**src/rtl/mem_arbiter.sv**
```systemverilog
// Two-master round-robin arbiter in front of a single shared memory slave.
// A grant is registered in IDLE and held for one XFER transaction. The transaction ends on one
// of three events: slave completion, forced completion after TIMEOUT cycles, or the owner
// withdrawing its request. The arbiter always passes through IDLE between two transactions.
module mem_arbiter #(
  parameter int unsigned TIMEOUT = 64
) (
  input  logic        clk24,
  input  logic        resetn,
  input  logic        m0_valid,
  input  logic [31:0] m0_addr,
  input  logic [31:0] m0_wdata,
  input  logic [3:0]  m0_wstrb,
  output logic        m0_ready,
  output logic [31:0] m0_rdata,
  input  logic        m1_valid,
  input  logic [31:0] m1_addr,
  input  logic [31:0] m1_wdata,
  input  logic [3:0]  m1_wstrb,
  output logic        m1_ready,
  output logic [31:0] m1_rdata,
  output logic        s_valid,
  output logic [31:0] s_addr,
  output logic [31:0] s_wdata,
  output logic [3:0]  s_wstrb,
  input  logic        s_ready,
  input  logic [31:0] s_rdata,
  input  logic        err_clr,
  output logic        timeout_err,
  output logic        owner
);

  localparam logic [0:0] StIdle = 1'b0;
  localparam logic [0:0] StXfer = 1'b1;

  // The counter starts at 0 on the first XFER cycle, so TIMEOUT-1 marks XFER cycle TIMEOUT.
  localparam logic [7:0] CntLast = 8'(TIMEOUT - 1);

  logic [0:0] state_q, state_d;
  logic [7:0] cnt_q, cnt_d;
  logic       owner_q, owner_d;
  logic       last_q, last_d;   // master served by the most recent completed grant
  logic       err_q, err_d;

  logic in_xfer;
  logic own_valid;
  logic done_ok;
  logic done_to;
  logic done;

  // Completion decode for the current owner
  always_comb begin
    in_xfer   = (state_q == StXfer);
    own_valid = owner_q ? m1_valid : m0_valid;
    // A withdrawn request takes priority: nothing is reported to a master that left.
    done_ok   = in_xfer && own_valid && s_ready;
    done_to   = in_xfer && own_valid && !s_ready && (cnt_q == CntLast);
    done      = done_ok || done_to;
  end

  // Next-state logic: grant selection, XFER cycle counting, round-robin and sticky error update
  always_comb begin
    state_d = state_q;
    cnt_d   = cnt_q;
    owner_d = owner_q;
    last_d  = last_q;
    unique case (state_q)
      StIdle: begin
        if (m0_valid || m1_valid) begin
          state_d = StXfer;
          cnt_d   = 8'd0;
          // On contention the master that was not served last wins.
          owner_d = (m0_valid && m1_valid) ? ~last_q : m1_valid;
        end
      end
      StXfer: begin
        if (!own_valid || done) begin
          state_d = StIdle;
        end else begin
          cnt_d = cnt_q + 8'd1;
        end
        if (done) begin
          last_d = owner_q;
        end
      end
      default: state_d = StIdle;
    endcase
    // Setting on a forced completion wins over a simultaneous clear.
    if (done_to) begin
      err_d = 1'b1;
    end else if (err_clr) begin
      err_d = 1'b0;
    end else begin
      err_d = err_q;
    end
  end

  // State registers with asynchronous active-low reset
  always_ff @(posedge clk24 or negedge resetn) begin
    if (!resetn) begin
      state_q <= StIdle;
      cnt_q   <= 8'd0;
      owner_q <= 1'b0;
      last_q  <= 1'b1;
      err_q   <= 1'b0;
    end else begin
      state_q <= state_d;
      cnt_q   <= cnt_d;
      owner_q <= owner_d;
      last_q  <= last_d;
      err_q   <= err_d;
    end
  end

  // Slave request mux and per-master completion outputs
  always_comb begin
    s_valid     = in_xfer;
    s_addr      = owner_q ? m1_addr  : m0_addr;
    s_wdata     = owner_q ? m1_wdata : m0_wdata;
    s_wstrb     = in_xfer ? (owner_q ? m1_wstrb : m0_wstrb) : 4'h0;
    m0_ready    = done && !owner_q;
    m1_ready    = done && owner_q;
    m0_rdata    = (done_ok && !owner_q) ? s_rdata : 32'h0;
    m1_rdata    = (done_ok && owner_q) ? s_rdata : 32'h0;
    timeout_err = err_q;
    owner       = owner_q;
  end

endmodule

```
**config.mk**
```make
export PLATFORM = ihp-sg13g2
export DESIGN_NAME = mem_arbiter
export DESIGN_NICKNAME = d
export VERILOG_FILES = /design/src/rtl/mem_arbiter.sv
export SDC_FILE = /design/constraint.sdc
export NUM_CORES = 1
export LEC_CHECK = 0
export ABC_AREA = 1
export BUFFER_PORTS_ARGS = -buffer_cell sg13g2_buf_1
export CAP_MARGIN = 25
export CORE_UTILIZATION = 25
export DETAILED_ROUTE_END_ITERATION = 16
export PLACE_DENSITY = 0.75
export SETUP_SLACK_MARGIN = 0.5
export SLEW_MARGIN = 5
export SYNTH_ARGS = -nofsm -noshare
export SYNTH_HDL_FRONTEND = slang
export SYNTH_SLANG_ARGS = --single-unit
```
**constraint.sdc**
```tcl
create_clock -name clk24 -period 1.1 [get_ports clk24]
set_input_delay 0.11 -clock clk24 [delete_from_list [all_inputs] [get_ports clk24]]
set_output_delay 0.11 -clock clk24 [all_outputs]
set_load 0.005 [all_outputs]
```
**ihp-sg13g2_excerpts/config.mk**
```make
# Some lines of ihp-sg13g2/config.mk
# The design's config.mk overrides what is set with ?=.
export DONT_USE_CELLS += \
sg13g2_lgcp_1 \
sg13g2_sighold \
sg13g2_slgcp_1 \
sg13g2_dfrbp_2
export IO_PLACER_V ?= Metal2
export IO_PLACER_H ?= Metal3
export CORE_MARGIN ?= 17.5
export PLACE_DENSITY ?= 0.65
export MIN_ROUTING_LAYER    ?= Metal2
export MAX_ROUTING_LAYER    ?= Metal5
```
**ihp-sg13g2_excerpts/tech.lef**
```lef
# Some lines of ihp-sg13g2/lef/sg13g2_tech.lef
LAYER Metal2
  TYPE ROUTING ;
  DIRECTION VERTICAL ;
  PITCH 0.48 ;
  WIDTH 0.20 ;
END Metal2
LAYER Metal3
  TYPE ROUTING ;
  DIRECTION HORIZONTAL ;
  PITCH 0.42 ;
  WIDTH 0.20 ;
END Metal3
LAYER Metal4
  TYPE ROUTING ;
  DIRECTION VERTICAL ;
  PITCH 0.48 ;
  WIDTH 0.20 ;
END Metal4
LAYER Metal5
  TYPE ROUTING ;
  DIRECTION HORIZONTAL ;
  PITCH 0.42 ;
  WIDTH 0.20 ;
END Metal5
# Some lines of ihp-sg13g2/lef/sg13g2_stdcell.lef
SITE CoreSite
  CLASS CORE ;
  SIZE 0.48 BY 3.78 ;
END CoreSite
```
**ihp-sg13g2_excerpts/setRC.tcl**
```tcl
# Some lines of ihp-sg13g2/setRC.tcl
# kohm/um and pF/um, for estimates until the routed wires are extracted.
set_layer_rc -layer Metal2 -resistance 2.53519E-03 -capacitance 1.69121E-04
set_layer_rc -layer Metal3 -resistance 1.54329E-03 -capacitance 1.82832E-04
set_layer_rc -layer Metal4 -resistance 6.31424E-04 -capacitance 1.66454E-04
set_layer_rc -layer Metal5 -resistance 6.84051E-04 -capacitance 8.57431E-05
set_wire_rc -signal -resistance 2.07259E-03 -capacitance 1.73072E-04
set_wire_rc -clock -resistance 2.48603E-03 -capacitance 1.44812E-04
```
**ihp-sg13g2_excerpts/cells.lib**
```liberty
/* Excerpt of the cell library that the flow read, with its values unchanged. It holds, for a
   selection of cell families, the type with the most instances after synthesis of run 1. It also
   covers part of the worst setup path after synthesis of run 1. Some of that path's arcs have their
   delay table, with only the index points near the path's slews and loads. Other cells, attributes
   and tables are omitted. */
/* ihp-sg13g2/lib/sg13g2_stdcell_typ_1p20V_25C.lib */
library (sg13g2_stdcell_typ_1p20V_25C) {
  delay_model : table_lookup;
  capacitive_load_unit (1,pf);
  leakage_power_unit : "1pW";
  time_unit : "1ns";
  voltage_unit : "1V";
  nom_temperature : 25;
  nom_voltage : 1.2;
  operating_conditions (sg13g2_stdcell_typ_1p20V_25C) {
    process : 1;
    temperature : 25;
    voltage : 1.2;
  }
  lu_table_template (TIMING_DELAY_7x7ds1) {
    variable_1 : input_net_transition;
    variable_2 : total_output_net_capacitance;
  }
  cell (sg13g2_buf_1) {
    area : 7.2576;
    cell_leakage_power : 110.317;
    pin (X) {
      direction : "output";
      function : "A";
    }
    pin (A) {
      direction : "input";
      capacitance : 0.00226339;
      rise_capacitance : 0.00229273;
      fall_capacitance : 0.00223405;
    }
  }
  cell (sg13g2_dfrbpq_1) {
    area : 48.9888;
    pin (Q) {
      direction : "output";
      function : "IQ";
      timing () {
        related_pin : "CLK";
        timing_sense : non_unate;
        timing_type : rising_edge;
        cell_rise (TIMING_DELAY_7x7ds1) {
          index_1 ("0.0186, 0.0966");
          index_2 ("0.0234, 0.039");
          values ( \
            "0.221556, 0.264872", \
            "0.259702, 0.303134" \
          );
        }
      }
    }
    pin (CLK) {
      direction : "input";
      capacitance : 0.00276968;
      rise_capacitance : 0.00296935;
      fall_capacitance : 0.00253673;
    }
    pin (D) {
      direction : "input";
      capacitance : 0.00141962;
      rise_capacitance : 0.00140953;
      fall_capacitance : 0.00142972;
    }
    pin (RESET_B) {
      direction : "input";
      capacitance : 0.00508666;
      rise_capacitance : 0.00509659;
      fall_capacitance : 0.00507838;
    }
    ff (IQ,IQN) {
      clear : "RESET_B'";
      clocked_on : "CLK";
      next_state : "D";
    }
  }
  cell (sg13g2_inv_1) {
    area : 5.4432;
    cell_leakage_power : 63.0032;
    pin (Y) {
      direction : "output";
      function : "!(A)";
    }
    pin (A) {
      direction : "input";
      capacitance : 0.00286745;
      rise_capacitance : 0.0029192;
      fall_capacitance : 0.00281571;
    }
  }
  cell (sg13g2_inv_2) {
    area : 7.2576;
    pin (Y) {
      direction : "output";
      function : "!(A)";
      timing () {
        related_pin : "A";
        timing_sense : negative_unate;
        timing_type : combinational;
        cell_fall (TIMING_DELAY_7x7ds1) {
          index_1 ("0.0966, 0.174");
          index_2 ("0.001, 0.0468");
          values ( \
            "0.0342181, 0.117249", \
            "0.0429622, 0.15119" \
          );
        }
      }
    }
    pin (A) {
      direction : "input";
      capacitance : 0.00567488;
      rise_capacitance : 0.0057764;
      fall_capacitance : 0.00557335;
    }
  }
  cell (sg13g2_mux2_1) {
    area : 18.144;
    cell_leakage_power : 246.339;
    pin (X) {
      direction : "output";
      function : "(!S*A0)+(S*A1)";
    }
    pin (A0) {
      direction : "input";
      capacitance : 0.00278055;
      rise_capacitance : 0.00282301;
      fall_capacitance : 0.00273808;
    }
    pin (A1) {
      direction : "input";
      capacitance : 0.00288461;
      rise_capacitance : 0.0029269;
      fall_capacitance : 0.00284232;
    }
    pin (S) {
      direction : "input";
      capacitance : 0.00505031;
      rise_capacitance : 0.00509659;
      fall_capacitance : 0.00500403;
    }
  }
  cell (sg13g2_nand2_2) {
    area : 10.8864;
    pin (Y) {
      direction : "output";
      function : "!(A*B)";
      timing () {
        related_pin : "A";
        timing_sense : negative_unate;
        timing_type : combinational;
        cell_rise (TIMING_DELAY_7x7ds1) {
          index_1 ("0.0186, 0.0966, 0.174");
          index_2 ("0.001, 0.0468, 0.078");
          values ( \
            "0.0204448, 0.0866931, 0.130066", \
            "0.0389719, 0.129352, 0.17423", \
            "0.0479238, 0.162963, 0.213153" \
          );
        }
        cell_fall (TIMING_DELAY_7x7ds1) {
          index_1 ("0.0186, 0.0966");
          index_2 ("0.001, 0.0468, 0.078");
          values ( \
            "0.027759, 0.128487, 0.194985", \
            "0.0486642, 0.169885, 0.237191" \
          );
        }
      }
    }
    pin (A) {
      direction : "input";
      capacitance : 0.00559162;
      rise_capacitance : 0.00568422;
      fall_capacitance : 0.00549903;
    }
    pin (B) {
      direction : "input";
      capacitance : 0.00571313;
      rise_capacitance : 0.00595231;
      fall_capacitance : 0.00547395;
    }
  }
  cell (sg13g2_nand3_1) {
    area : 9.072;
    cell_leakage_power : 87.1848;
    pin (Y) {
      direction : "output";
      function : "!(A*B*C)";
    }
    pin (A) {
      direction : "input";
      capacitance : 0.00287977;
      rise_capacitance : 0.00291574;
      fall_capacitance : 0.0028438;
    }
    pin (B) {
      direction : "input";
      capacitance : 0.00300949;
      rise_capacitance : 0.00311491;
      fall_capacitance : 0.00290407;
    }
    pin (C) {
      direction : "input";
      capacitance : 0.00297917;
      rise_capacitance : 0.00310025;
      fall_capacitance : 0.00285809;
    }
  }
  cell (sg13g2_nor2_1) {
    area : 7.2576;
    cell_leakage_power : 82.9235;
    pin (Y) {
      direction : "output";
      function : "!(A+B)";
    }
    pin (A) {
      direction : "input";
      capacitance : 0.00304068;
      rise_capacitance : 0.00301218;
      fall_capacitance : 0.00306918;
    }
    pin (B) {
      direction : "input";
      capacitance : 0.00291906;
      rise_capacitance : 0.00299277;
      fall_capacitance : 0.00284534;
    }
  }
  cell (sg13g2_nor2_2) {
    area : 10.8864;
    pin (Y) {
      direction : "output";
      function : "!(A+B)";
      timing () {
        related_pin : "A";
        timing_sense : negative_unate;
        timing_type : combinational;
        cell_rise (TIMING_DELAY_7x7ds1) {
          index_1 ("0.0186, 0.0966");
          index_2 ("0.001, 0.0234");
          values ( \
            "0.0393946, 0.106203", \
            "0.0627281, 0.136898" \
          );
        }
      }
    }
    pin (A) {
      direction : "input";
      capacitance : 0.00580332;
      rise_capacitance : 0.0057576;
      fall_capacitance : 0.00584904;
    }
    pin (B) {
      direction : "input";
      capacitance : 0.00560432;
      rise_capacitance : 0.00575112;
      fall_capacitance : 0.00545751;
    }
  }
}
```
### Cells and area after synthesis of run 1, for the excerpt's cell types

Instances and area
* nor2_1: number 68, area of all instances 493.5 sq um
* mux2_1: number 64, area of all instances 1161.2 sq um
* inv_1: number 50, area of all instances 272.2 sq um
* nand3_1: number 19, area of all instances 172.4 sq um
* buf_1: number 17, area of all instances 123.4 sq um
* dfrbpq_1: number 12, area of all instances 587.9 sq um
* nand2_2: number 4, area of all instances 43.5 sq um
* nor2_2: number 1, area of all instances 10.9 sq um
* inv_2: number 1, area of all instances 7.3 sq um
* other types (8): number 43, area of all instances 373.8 sq um
* total: number 279, area of all instances 3246.0 sq um

### Cell delays on the worst setup path before layout of run 1

OpenSTA, ideal clock, no wires.

* path type: flip-flop to flip-flop
* clock arrival at the launching flip-flop: 0.0000 ns

Arc by arc
* dfrbpq_1: arc CLK->Q, transitions rise->rise, slew at the input 0.0000 ns, fanout 8, load 0.0305 pF, cell delay 0.2323 ns, arrival at the output 0.2323 ns
* inv_2: arc A->Y, transitions rise->fall, slew at the input 0.1317 ns, fanout 8, load 0.0261 pF, cell delay 0.0899 ns, arrival at the output 0.3222 ns
* nor2_2: arc A->Y, transitions fall->rise, slew at the input 0.0650 ns, fanout 2, load 0.0058 pF, cell delay 0.0686 ns, arrival at the output 0.3908 ns
* nand3_1: arc A->Y, transitions rise->fall, slew at the input 0.0463 ns, fanout 2, load 0.0057 pF, cell delay 0.0822 ns, arrival at the output 0.4730 ns
* nor2_1: arc B->Y, transitions fall->rise, slew at the input 0.0750 ns, fanout 1, load 0.0057 pF, cell delay 0.0816 ns, arrival at the output 0.5546 ns
* nand2_2: arc A->Y, transitions rise->fall, slew at the input 0.0749 ns, fanout 5, load 0.0176 pF, cell delay 0.0846 ns, arrival at the output 0.6391 ns
* nand2_2: arc A->Y, transitions fall->rise, slew at the input 0.0716 ns, fanout 8, load 0.0261 pF, cell delay 0.0783 ns, arrival at the output 0.7174 ns
* nand2_2: arc A->Y, transitions rise->fall, slew at the input 0.0703 ns, fanout 9, load 0.0244 pF, cell delay 0.1000 ns, arrival at the output 0.8174 ns
* nand3_1: arc A->Y, transitions fall->rise, slew at the input 0.0930 ns, fanout 1, load 0.0029 pF, cell delay 0.0553 ns, arrival at the output 0.8727 ns
* nand2_1: arc A->Y, transitions rise->fall, slew at the input 0.0490 ns, fanout 1, load 0.0014 pF, cell delay 0.0410 ns, arrival at the output 0.9136 ns

* arrival time: 0.9136 ns
* required time: 0.9797 ns
* path slack: 0.0660 ns

==> metrics.yaml, run 1 <==
drt:
  ant_nets: 0
  drtPass1Iterations: 4
  wl_per_cell_um: 27.8
  first_iter_violations: 172
  vias_per_cell: 4.81
  drc: 0
  vias: 3069
  wirelength_um: 17700
clock_tree:
  cts_tree: "built"
  clkSinkCount: 12
  cts-root-buf: "buf_4"
  clk-insertion-delay-late_ps: 170
  htreeDepth: 1
  cts_buffer_depth: 2
  clkTransAtPathRegs_ps: 40
  cts_buffers: 3
pwr:
  power_mw: 4.52
  leakage_nw: 407
  power.density_nw_per_um2: 654
  ir_drop_uv: 10600
yosys:
  synthTopCellsByArea: "mux2_1 36%, dfrbpq_1 18%, nor2_1 15%"
  ys_types: 17
  yosysWarnings: 1
  ys_seq_elements: 12
  ys.flop_type: "dfrbpq_1"
  netlist_top_cells_count: "68 x nor2_1, 64 x mux2_1, 50 x inv_1, 19 x nand3_1, 17 x buf_1"
  ys_seq_area_share_pct: 18.1
  synth_area_um2: 3250
  syn_avg_cell_area_um2: 11.6
  syn-num-nets: 453
  yosysMostFrequentCell: "nor2_1"
  syn_inst: 279
  synth.largest_area_cell: "mux2_1"
  yosysTopAreaCellShare_pct: 35.8
timing:
  hold_viol_final: 0
  setup_viol: 84
  finalCriticalPeriod_ps: 1220
  worstMarginPinSlew_ps: 155
  fin_crit_sh_pct: 111
  rsz0062_at_grt: "yes"
  drv_fanout: 0
  worst_clock_skew_ps: 0.414
  drv_slew: 0
  timing.fmax_ghz: 0.823
  timing.hold.ws_ps: 81.6
  relSlewSlack_pct: 93.8
  worst_slack_ps: -116
placed_design:
  io_buffers: 310
  dp_slack_ps: 4.79
  dp_hpwl_um: 15600
  gp_congestion: 0.761
  postPlaceCellArea_um2: 6100
global_routing:
  grt_max_degree: 9
  gr-total-overflow: 0
  antenna_found_initial: 0
  grt_pass1_vias: 3204
  grt_first_pass_wirelength_um: 25400
  grt_use_total_pct: 10.4
setup_path:
  cp.arrival_ps: 1110
  rrSetupSlack_ps: -60
  end_kind: "output port"
  crit_fanout: 8
  path_class: "flip-flop to output port"
  crit_family: "simple AND/OR/NAND/NOR gates"
  cp.required_ps: 990
  worstSetupStartpointType: "flip-flop"
  crit_top_cell: "nor2_2"
  worstPathCellList: "nor2_2 -> nor2_2 -> nand3_1 -> nand2b_1 -> buf_4 -> buf_8 -> buf_8 -> nor2_2 -> buf_2"
  critPathSlowestCell: "dfrbpq_2"
  cp.buffers_inverters: 4
  max_stage_delay_ps: 200
floorplanning:
  dieHeight_um: 149
  tapCellCount: 0
  fp-row-count: 29
  ios: 311
  die_area_um2: 22200
  start_util_pct: 26.1
  die-width_um: 149
  coreArea_um2: 12400
flow_run:
  max-cap-violations: 0
run_status:
  violations: "negative setup slack"
  outcome: "finished, violations left"
final_layout:
  stdcell_area_um2: 6910
  drive_gt1_share_pct: 32.9
  areaGrowthSynthToFinish_pct: 113
  num_antenna_cells: 0
  fin_util_pct: 55.6
  nNetsFinal: 813
worst_hold_path:
  min_path_type: "input pin to flip-flop"
cells in the final DEF (no fill, tap or decap):
cell        n
a21oi_1     7
nand2b_2    1
inv_1      49
nand2_2     7
inv_4       1
a21oi_2     5
dfrbpq_2    5
nor2_2     67
nand2b_1    2
nand4_1     1
mux2_1     64
nor2b_2     2
nand3_1    19
buf_4       5
nor3_1      1
buf_1     256
dfrbpq_1    7
buf_8      23
nand2_1    11
o21ai_1     9
nor2_1      2
inv_2       1
buf_16      5
buf_2      88
where the power goes:
group | internal, mW | switching (mW)
Combinational | 2.08 | 1.46
Clock | 0.111 | 0.0918
Sequential | 0.741 | 0.0432
Total | 2.93 | 1.59
flip-flops by register name, indices dropped and copies added, names as in the netlist:
register,flops
cnt_q,8
owner,1
timeout_err,1
s_valid,1
last_q,1
timing repair:
item	in CTS	in global routing
setup buffers	25	1
hold buffers	0	0
setup endpoints to repair	148	148
pin swaps	3	1
resized for setup	123	16
through the flow:
| stage | TNS [ps] | instances |
|---|---|---|
| 3_3_place_gp | 0 | 608 |
| 2_1_floorplan | 0 | 279 |
| 6_report | -6160 | 638 |
| 4_1_cts | -6560 | 637 |
| 3_5_place_dp | 0 | 608 |
| 5_1_grt | -16240 | 638 |
path summary, 6_finish.rpt:
check                            start      endpoint  cells past startpoint
setup / recovery                 owner  m1_rdata[20]                      9
max in group asynchronous       resetn   timeout_err                      2
hold / removal                 err_clr   timeout_err                      2
min in group asynchronous       resetn         owner                      1
hold reg to reg            timeout_err   timeout_err                      2
setup reg to reg                 owner      cnt_q[5]                     12
logic make-up (layout without fill, tap and decap cells):
group / count (synthesis) / count (layout) / share of synthesized area (%)
buf+inv: 69 / 428 / 12.7
mux: 64 / 64 / 35.8
flops: 12 / 12 / 18.1
simple gates: 113 / 113 / 27.6
compound gates: 21 / 21 / 5.87
layer usage:
metal / wire length [µm] / track usage, % / vias to the layer above
Metal2: 8910 / 25.3 / 1361
Metal5: 0 / 0 / -
Metal4: 499 / 0.208 / 0
Metal3: 8340 / 16.9 / 94
Metal1: - / - / 1614
area by class of cell:
class | instances | area [µm²]
sequential | 12 | 597
multi-input combinational | 198 | 2530
inverter | 51 | 285
fill | 694 | 5510
timing repair buffer | 373 | 3450
clock buffer | 4 | 50.8
(Power assumes the default switching activity.)
==> inputs of run 2 (changes only) <==
--- a/config.mk
+++ b/config.mk
@@ -8,6 +8,7 @@
 export ABC_AREA = 1
 export BUFFER_PORTS_ARGS = -buffer_cell sg13g2_buf_1
 export CAP_MARGIN = 25
+export CORE_MARGIN = 20
 export CORE_UTILIZATION = 25
 export DETAILED_ROUTE_END_ITERATION = 16
 export PLACE_DENSITY = 0.75
==> constraint.sdc (replaced) <==
create_clock -name clk24 -period 1.4 [get_ports clk24]
set_input_delay 0.14 -clock clk24 [delete_from_list [all_inputs] [get_ports clk24]]
set_output_delay 0.14 -clock clk24 [all_outputs]
set_load 0.005 [all_outputs]
==> run 2 against run 1 <==
  * The run now ends clean
  * Hold slack better by 20 ps
  * Sequential power down 20%
  * Clock power down 22%
  * Critical path type unchanged
  * Largest power group unchanged
==> metrics.yaml, run 2 (synthesized netlist as in run 1, its figures left out) <==
clock_tree:
  cts-root-buf: "buf_4"
  clkSinkCount: 12
  clk-insertion-delay-late_ps: 180
  clkTransAtPathRegs_ps: 50
  htreeDepth: 1
  cts_buffer_depth: 2
  cts_buffers: 3
  cts_tree: "built"
  cts_hold_buf: 0
floorplanning:
  dieHeight_um: 154
  start_util_pct: 26.0
  fp-row-count: 29
  ios: 311
  tapCellCount: 0
  coreArea_um2: 12500
  die_area_um2: 23700
  die-width_um: 154
setup_path:
  cp.arrival_ps: 1170
  cp.required_ps: 1260
  crit_family: "buffers and inverters"
  end_kind: "output port"
  rrSetupSlack_ps: 100
  critPathLaunch: "owner"
  crit_path_end: "s_wdata[9]"
  cp.buffers_inverters: 8
  worst-r2r-cell-count: 14
  r2r-start: "owner"
  worstSetupStartpointType: "flip-flop"
  path_depth: 9
  path_class: "flip-flop to output port"
  worstPathCellList: "buf_1 -> buf_1 -> buf_2 -> buf_8 -> buf_16 -> buf_16 -> buf_16 -> mux2_1 -> buf_1"
  max_stage_delay_ps: 210
  critPathSlowestCell: "dfrbpq_2"
  crit_fanout: 6
  timing.rr.end: "last_q"
timing:
  worst_clock_skew_ps: 3.26
  timing.fmax_ghz: 0.761
  worstMarginPinSlew_ps: 217
  rsz0062_at_grt: "yes"
  drv_fanout: 0
  setup_viol: 0
  final.setup.tns_ps: 0
  finalCriticalPeriod_ps: 1310
  relSlewSlack_pct: 91.3
  drv_slew: 0
  hold_viol_final: 0
  fin_crit_sh_pct: 93.8
drt:
  metal4_wirelength_um: 882
  wirelength_um: 19500
  wl_per_cell_um: 29.7
  wl_metal3_um: 7340
  vias: 3260
  wirelength_metal2_um: 11200
  first_iter_violations: 170
  vias_per_cell: 4.98
  drc: 0
  drtPass1Iterations: 4
  ant_nets: 0
global_routing:
  grt_pass1_vias: 3082
  grt_use_total_pct: 9.81
  grt_max_degree: 9
  gr-total-overflow: 0
  grt_first_pass_wirelength_um: 25700
  antenna_found_initial: 0
final_layout:
  fillerInstances: 680
  num_antenna_cells: 0
  final_cell_mix: "256 x buf_1, 96 x buf_2, 67 x nor2_2, 64 x mux2_1, 48 x inv_1"
  nNetsFinal: 831
  drive_gt1_share_pct: 34.5
  regMostFlops: "cnt_q"
  areaGrowthSynthToFinish_pct: 132
  largest_reg_flops: 8
  final_common_cell: "buf_1"
pwr:
  leakage_nw: 382
  ir_drop_uv: 6230
  seq_power_share_pct: 14.3
  p_switching_mw: 1.41
  power_mw: 4.35
  clock_power_share_pct: 3.7
  p_sw_share_pct: 32.4
  p_int_mw: 2.94
  power.density_nw_per_um2: 579
  pwr-share-comb_pct: 82.0
placed_design:
  io_buffers: 310
  dp_hpwl_um: 15500
  gp_congestion: 0.626
worst_hold_path:
  worstHoldPathCells: 2
  min_path_type: "input pin to flip-flop"
run_status:
  outcome: "finished, final reports clean"
flow_run:
  max-cap-violations: 0
## run 2: changes by cell type in the layout (fill, tap and decap cells not counted)
cell / delta
nand2_2: -1
buf_8: -12
nand2_1: +1
nand2b_1: +1
buf_16: +17
inv_2: +1
buf_2: +8
nand2b_2: -1
inv_1: -1
buf_4: +4
## run 2: power groups by stage
stage / combinational [mW] / clock (mW) / sequential (mW)
after detailed placement: 1.91 / 0 / 0.634
after CTS: 3.13 / 0.156 / 0.621
after global placement: 1.86 / 0 / 0.627
after global routing: 3.75 / 0.176 / 0.628
final: 3.57 / 0.159 / 0.625
after floorplan: 1.32 / 0 / 0.623
## run 2: metrics by stage
| stage | worst slack (ps) | util [%] | hold slack, ps | instance area [µm²] | std cells |
|---|---|---|---|---|---|
| floorplan | 402 | - | 221 | 3740 | 279 |
| global placement | 132 | 46.6 | 280 | 5820 | 600 |
| detailed placement | 74.4 | 46.6 | 289 | 5820 | 600 |
| CTS | 159 | 57.1 | 101 | 7120 | 647 |
| global route | 1.36 | 60.3 | 101 | 7520 | 655 |
| finish | 86.3 | 60.3 | 101 | 7520 | 655 |
## run 2: worst register-to-register path, stage delays in order, from the launching register on
cell	delay, ps
dfrbpq_2	210
nor2_2	40
nor2_2	60
nand3_1	140
buf_1	100
buf_1	60
buf_1	60
buf_1	80
nand2_2	50
nand2_2	60
buf_1	80
buf_1	70
buf_1	70
buf_1	80
o21ai_1	40
## run 2: worst min path at each step
| stage | end | slack (ps) | start |
|---|---|---|---|
| floorplan | timeout_err | 220 | err_clr |
| detailed placement | timeout_err | 290 | timeout_err |
| finish | timeout_err | 100 | err_clr |
| global placement | timeout_err | 280 | timeout_err |
| global route | timeout_err | 100 | err_clr |
| CTS | timeout_err | 100 | err_clr |
## run 2: final cells by class
| cell class | instances | area, µm² | share of cell area (%) |
|---|---|---|---|
| repair buffers | 391 | 4070 | 54.2 |
| inverters | 51 | 287 | 3.81 |
| clock buffers | 3 | 43.5 | 0.579 |
| flip-flops and latches | 12 | 597 | 7.94 |
| multi-input cells | 198 | 2520 | 33.5 |
## run 2: metal layers
metal / GRT usage [%] / vias up / share of wire (%)
Metal3: 13.1 / 109 / 38
Metal5: 0 / - / 0
Metal4: 0.813 / 0 / 4.5
Metal1: - / 1649 / -
Metal2: 27.2 / 1502 / 58
## run 2: repair_timing
action                                  CTS  global route
pin swaps                                 7             2
endpoints found under the setup margin  145           147
setup buffers                            44             8
resized for setup                       161            56
cloned                                    0             0
==> inputs of run 3 (changes only) <==
--- a/config.mk
+++ b/config.mk
@@ -11,7 +11,7 @@
 export CORE_MARGIN = 20
 export CORE_UTILIZATION = 25
 export DETAILED_ROUTE_END_ITERATION = 16
-export PLACE_DENSITY = 0.75
+export PLACE_DENSITY = 0.66
 export SETUP_SLACK_MARGIN = 0.5
 export SLEW_MARGIN = 5
 export SYNTH_ARGS = -nofsm -noshare
==> run 3 against run 2 <==
  * Sequential share of layout area is 0.40 points higher
  * Clock skew grew 0.87 ps
  * Sequential cell count unchanged
  * Routed wire length shrank 5.1%
  * Combinational power down 15%
  * Final cell count shrank 1.4%
  * First-iteration DRC count down 3.5%
  * Clock power about the same
  * Count of clock-buffer cells in the layout is the same
  * Largest power group unchanged
==> metrics.yaml, run 3 (synthesized netlist as in run 1, its figures left out) <==
drt:
  first_iter_violations: 164
  ant_nets: 0
  drtPass1Iterations: 4
  vias: 3199
  vias_per_cell: 4.95
  drc: 0
  wl_per_cell_um: 28.6
  wirelength_um: 18500
final_layout:
  regMostFlops: "cnt_q"
  nNetsFinal: 822
  drive_gt1_share_pct: 33.0
  num_antenna_cells: 0
  final_cell_mix: "259 x buf_1, 87 x buf_2, 67 x nor2_2, 64 x mux2_1, 49 x inv_1"
  areaGrowthSynthToFinish_pct: 121
  final_common_cell: "buf_1"
  largest_reg_flops: 8
floorplanning:
  coreArea_um2: 12500
  dieHeight_um: 154
  start_util_pct: 26.0
  fp-row-count: 29
  ios: 311
  die_area_um2: 23700
  die-width_um: 154
  tapCellCount: 0
pwr:
  power.density_nw_per_um2: 531
  leakage_nw: 396
  ir_drop_uv: 4700
setup_path:
  worstSetupStartpointType: "flip-flop"
  worstPathCellList: "nor2_2 -> nor2_2 -> nand3_1 -> nand2b_2 -> buf_8 -> buf_16 -> nor2_2 -> buf_2"
  crit_top_cell: "nor2_2"
  max_stage_delay_ps: 200
  path_depth: 8
  cp.required_ps: 1260
  end_kind: "output port"
  cp.arrival_ps: 1050
  worst-r2r-cell-count: 11
  crit_family: "simple AND/OR/NAND/NOR gates"
  path_class: "flip-flop to output port"
  cp.buffers_inverters: 3
  critPathSlowestCell: "dfrbpq_2"
  crit_fanout: 5
timing:
  fin_crit_sh_pct: 85.3
  drv_slew: 0
  rsz0062_at_grt: "yes"
  worst_clock_skew_ps: 4.13
  worst_slack_ps: 206
  final.setup.tns_ps: 0
  relSlewSlack_pct: 91.4
  worstMarginPinSlew_ps: 216
  drv_fanout: 0
  finalCriticalPeriod_ps: 1190
  hold_viol_final: 0
  timing.fmax_ghz: 0.838
  setup_viol: 0
global_routing:
  grt_max_degree: 9
  grt_use_total_pct: 9.59
  grt_pass1_vias: 3064
  antenna_found_initial: 0
  gr-total-overflow: 0
  grt_first_pass_wirelength_um: 25300
placed_design:
  io_buffers: 310
  dp_slack_ps: 84.4
  dp_hpwl_um: 15600
  gp_congestion: 0.651
clock_tree:
  htreeDepth: 1
  clkSinkCount: 12
  cts_tree: "built"
  clkTransAtPathRegs_ps: 40
  cts-root-buf: "buf_4"
  cts_hold_buf: 0
  cts_buffer_depth: 2
  clk-insertion-delay-late_ps: 180
  cts_buffers: 3
worst_hold_path:
  min_path_type: "input pin to flip-flop"
  worstHoldPathCells: 2
run_status:
  outcome: "finished, final reports clean"
flow_run:
  max-cap-violations: 0
## run 3: changes by cell type in the layout (fill, tap and decap cells not counted), sizes merged
cell / before / now
buf: 394 / 385
## run 3: layout make-up
cell class                      count  area, µm²
Clock buffer                        3       43.5
Fill cell                         717       5310
Inverter                           51        285
Multi-Input combinational cell    198       2520
Sequential cell                    12        597
Timing Repair Buffer              382       3710
## run 3: per-stage QoR
stage / hold WS, ps / utilization [%] / std cells / cell area [µm²] / power, mW
finish: 112 / 57.4 / 646 / 7160 / 3.80
global route: 108 / 57.4 / 646 / 7160 / 4.01
CTS: 108 / 56.2 / 641 / 7010 / 3.70
detailed placement: 284 / 46.8 / 602 / 5840 / 2.57
global placement: 281 / 46.8 / 602 / 5840 / 2.53
floorplan: 221 / - / 279 / 3740 / 1.94
## run 3: worst paths after layout
path	from	to	slack [ps]
min reg2reg	timeout_err	timeout_err	300
max	owner	m1_rdata[0]	210
min	err_clr	timeout_err	110
max reg2reg	cnt_q[1]	cnt_q[2]	230
min in group asynchronous	resetn	owner	280
max in group asynchronous	resetn	timeout_err	840
## run 3: report_power, final
part | internal, mW | switching [mW] | total [mW]
sequential | 0.582 | 0.0329 | 0.615
combinational | 1.86 | 1.17 | 3.03
clock | 0.0791 | 0.0781 | 0.157
total | 2.52 | 1.28 | 3.80
## run 3: what timing repair did
action / CTS / global route
gates resized for setup: 161 / 27
setup buffers: 36 / 5
pin swaps: 4 / 3
setup endpoints to repair: 145 / 147
## run 3: per-layer routing
layer,track usage (%),part of all wire (%),wire [µm]
Metal5,0,0,0
Metal4,0,2.7,507
Metal3,14.1,43,7860
Metal2,25.7,55,10100
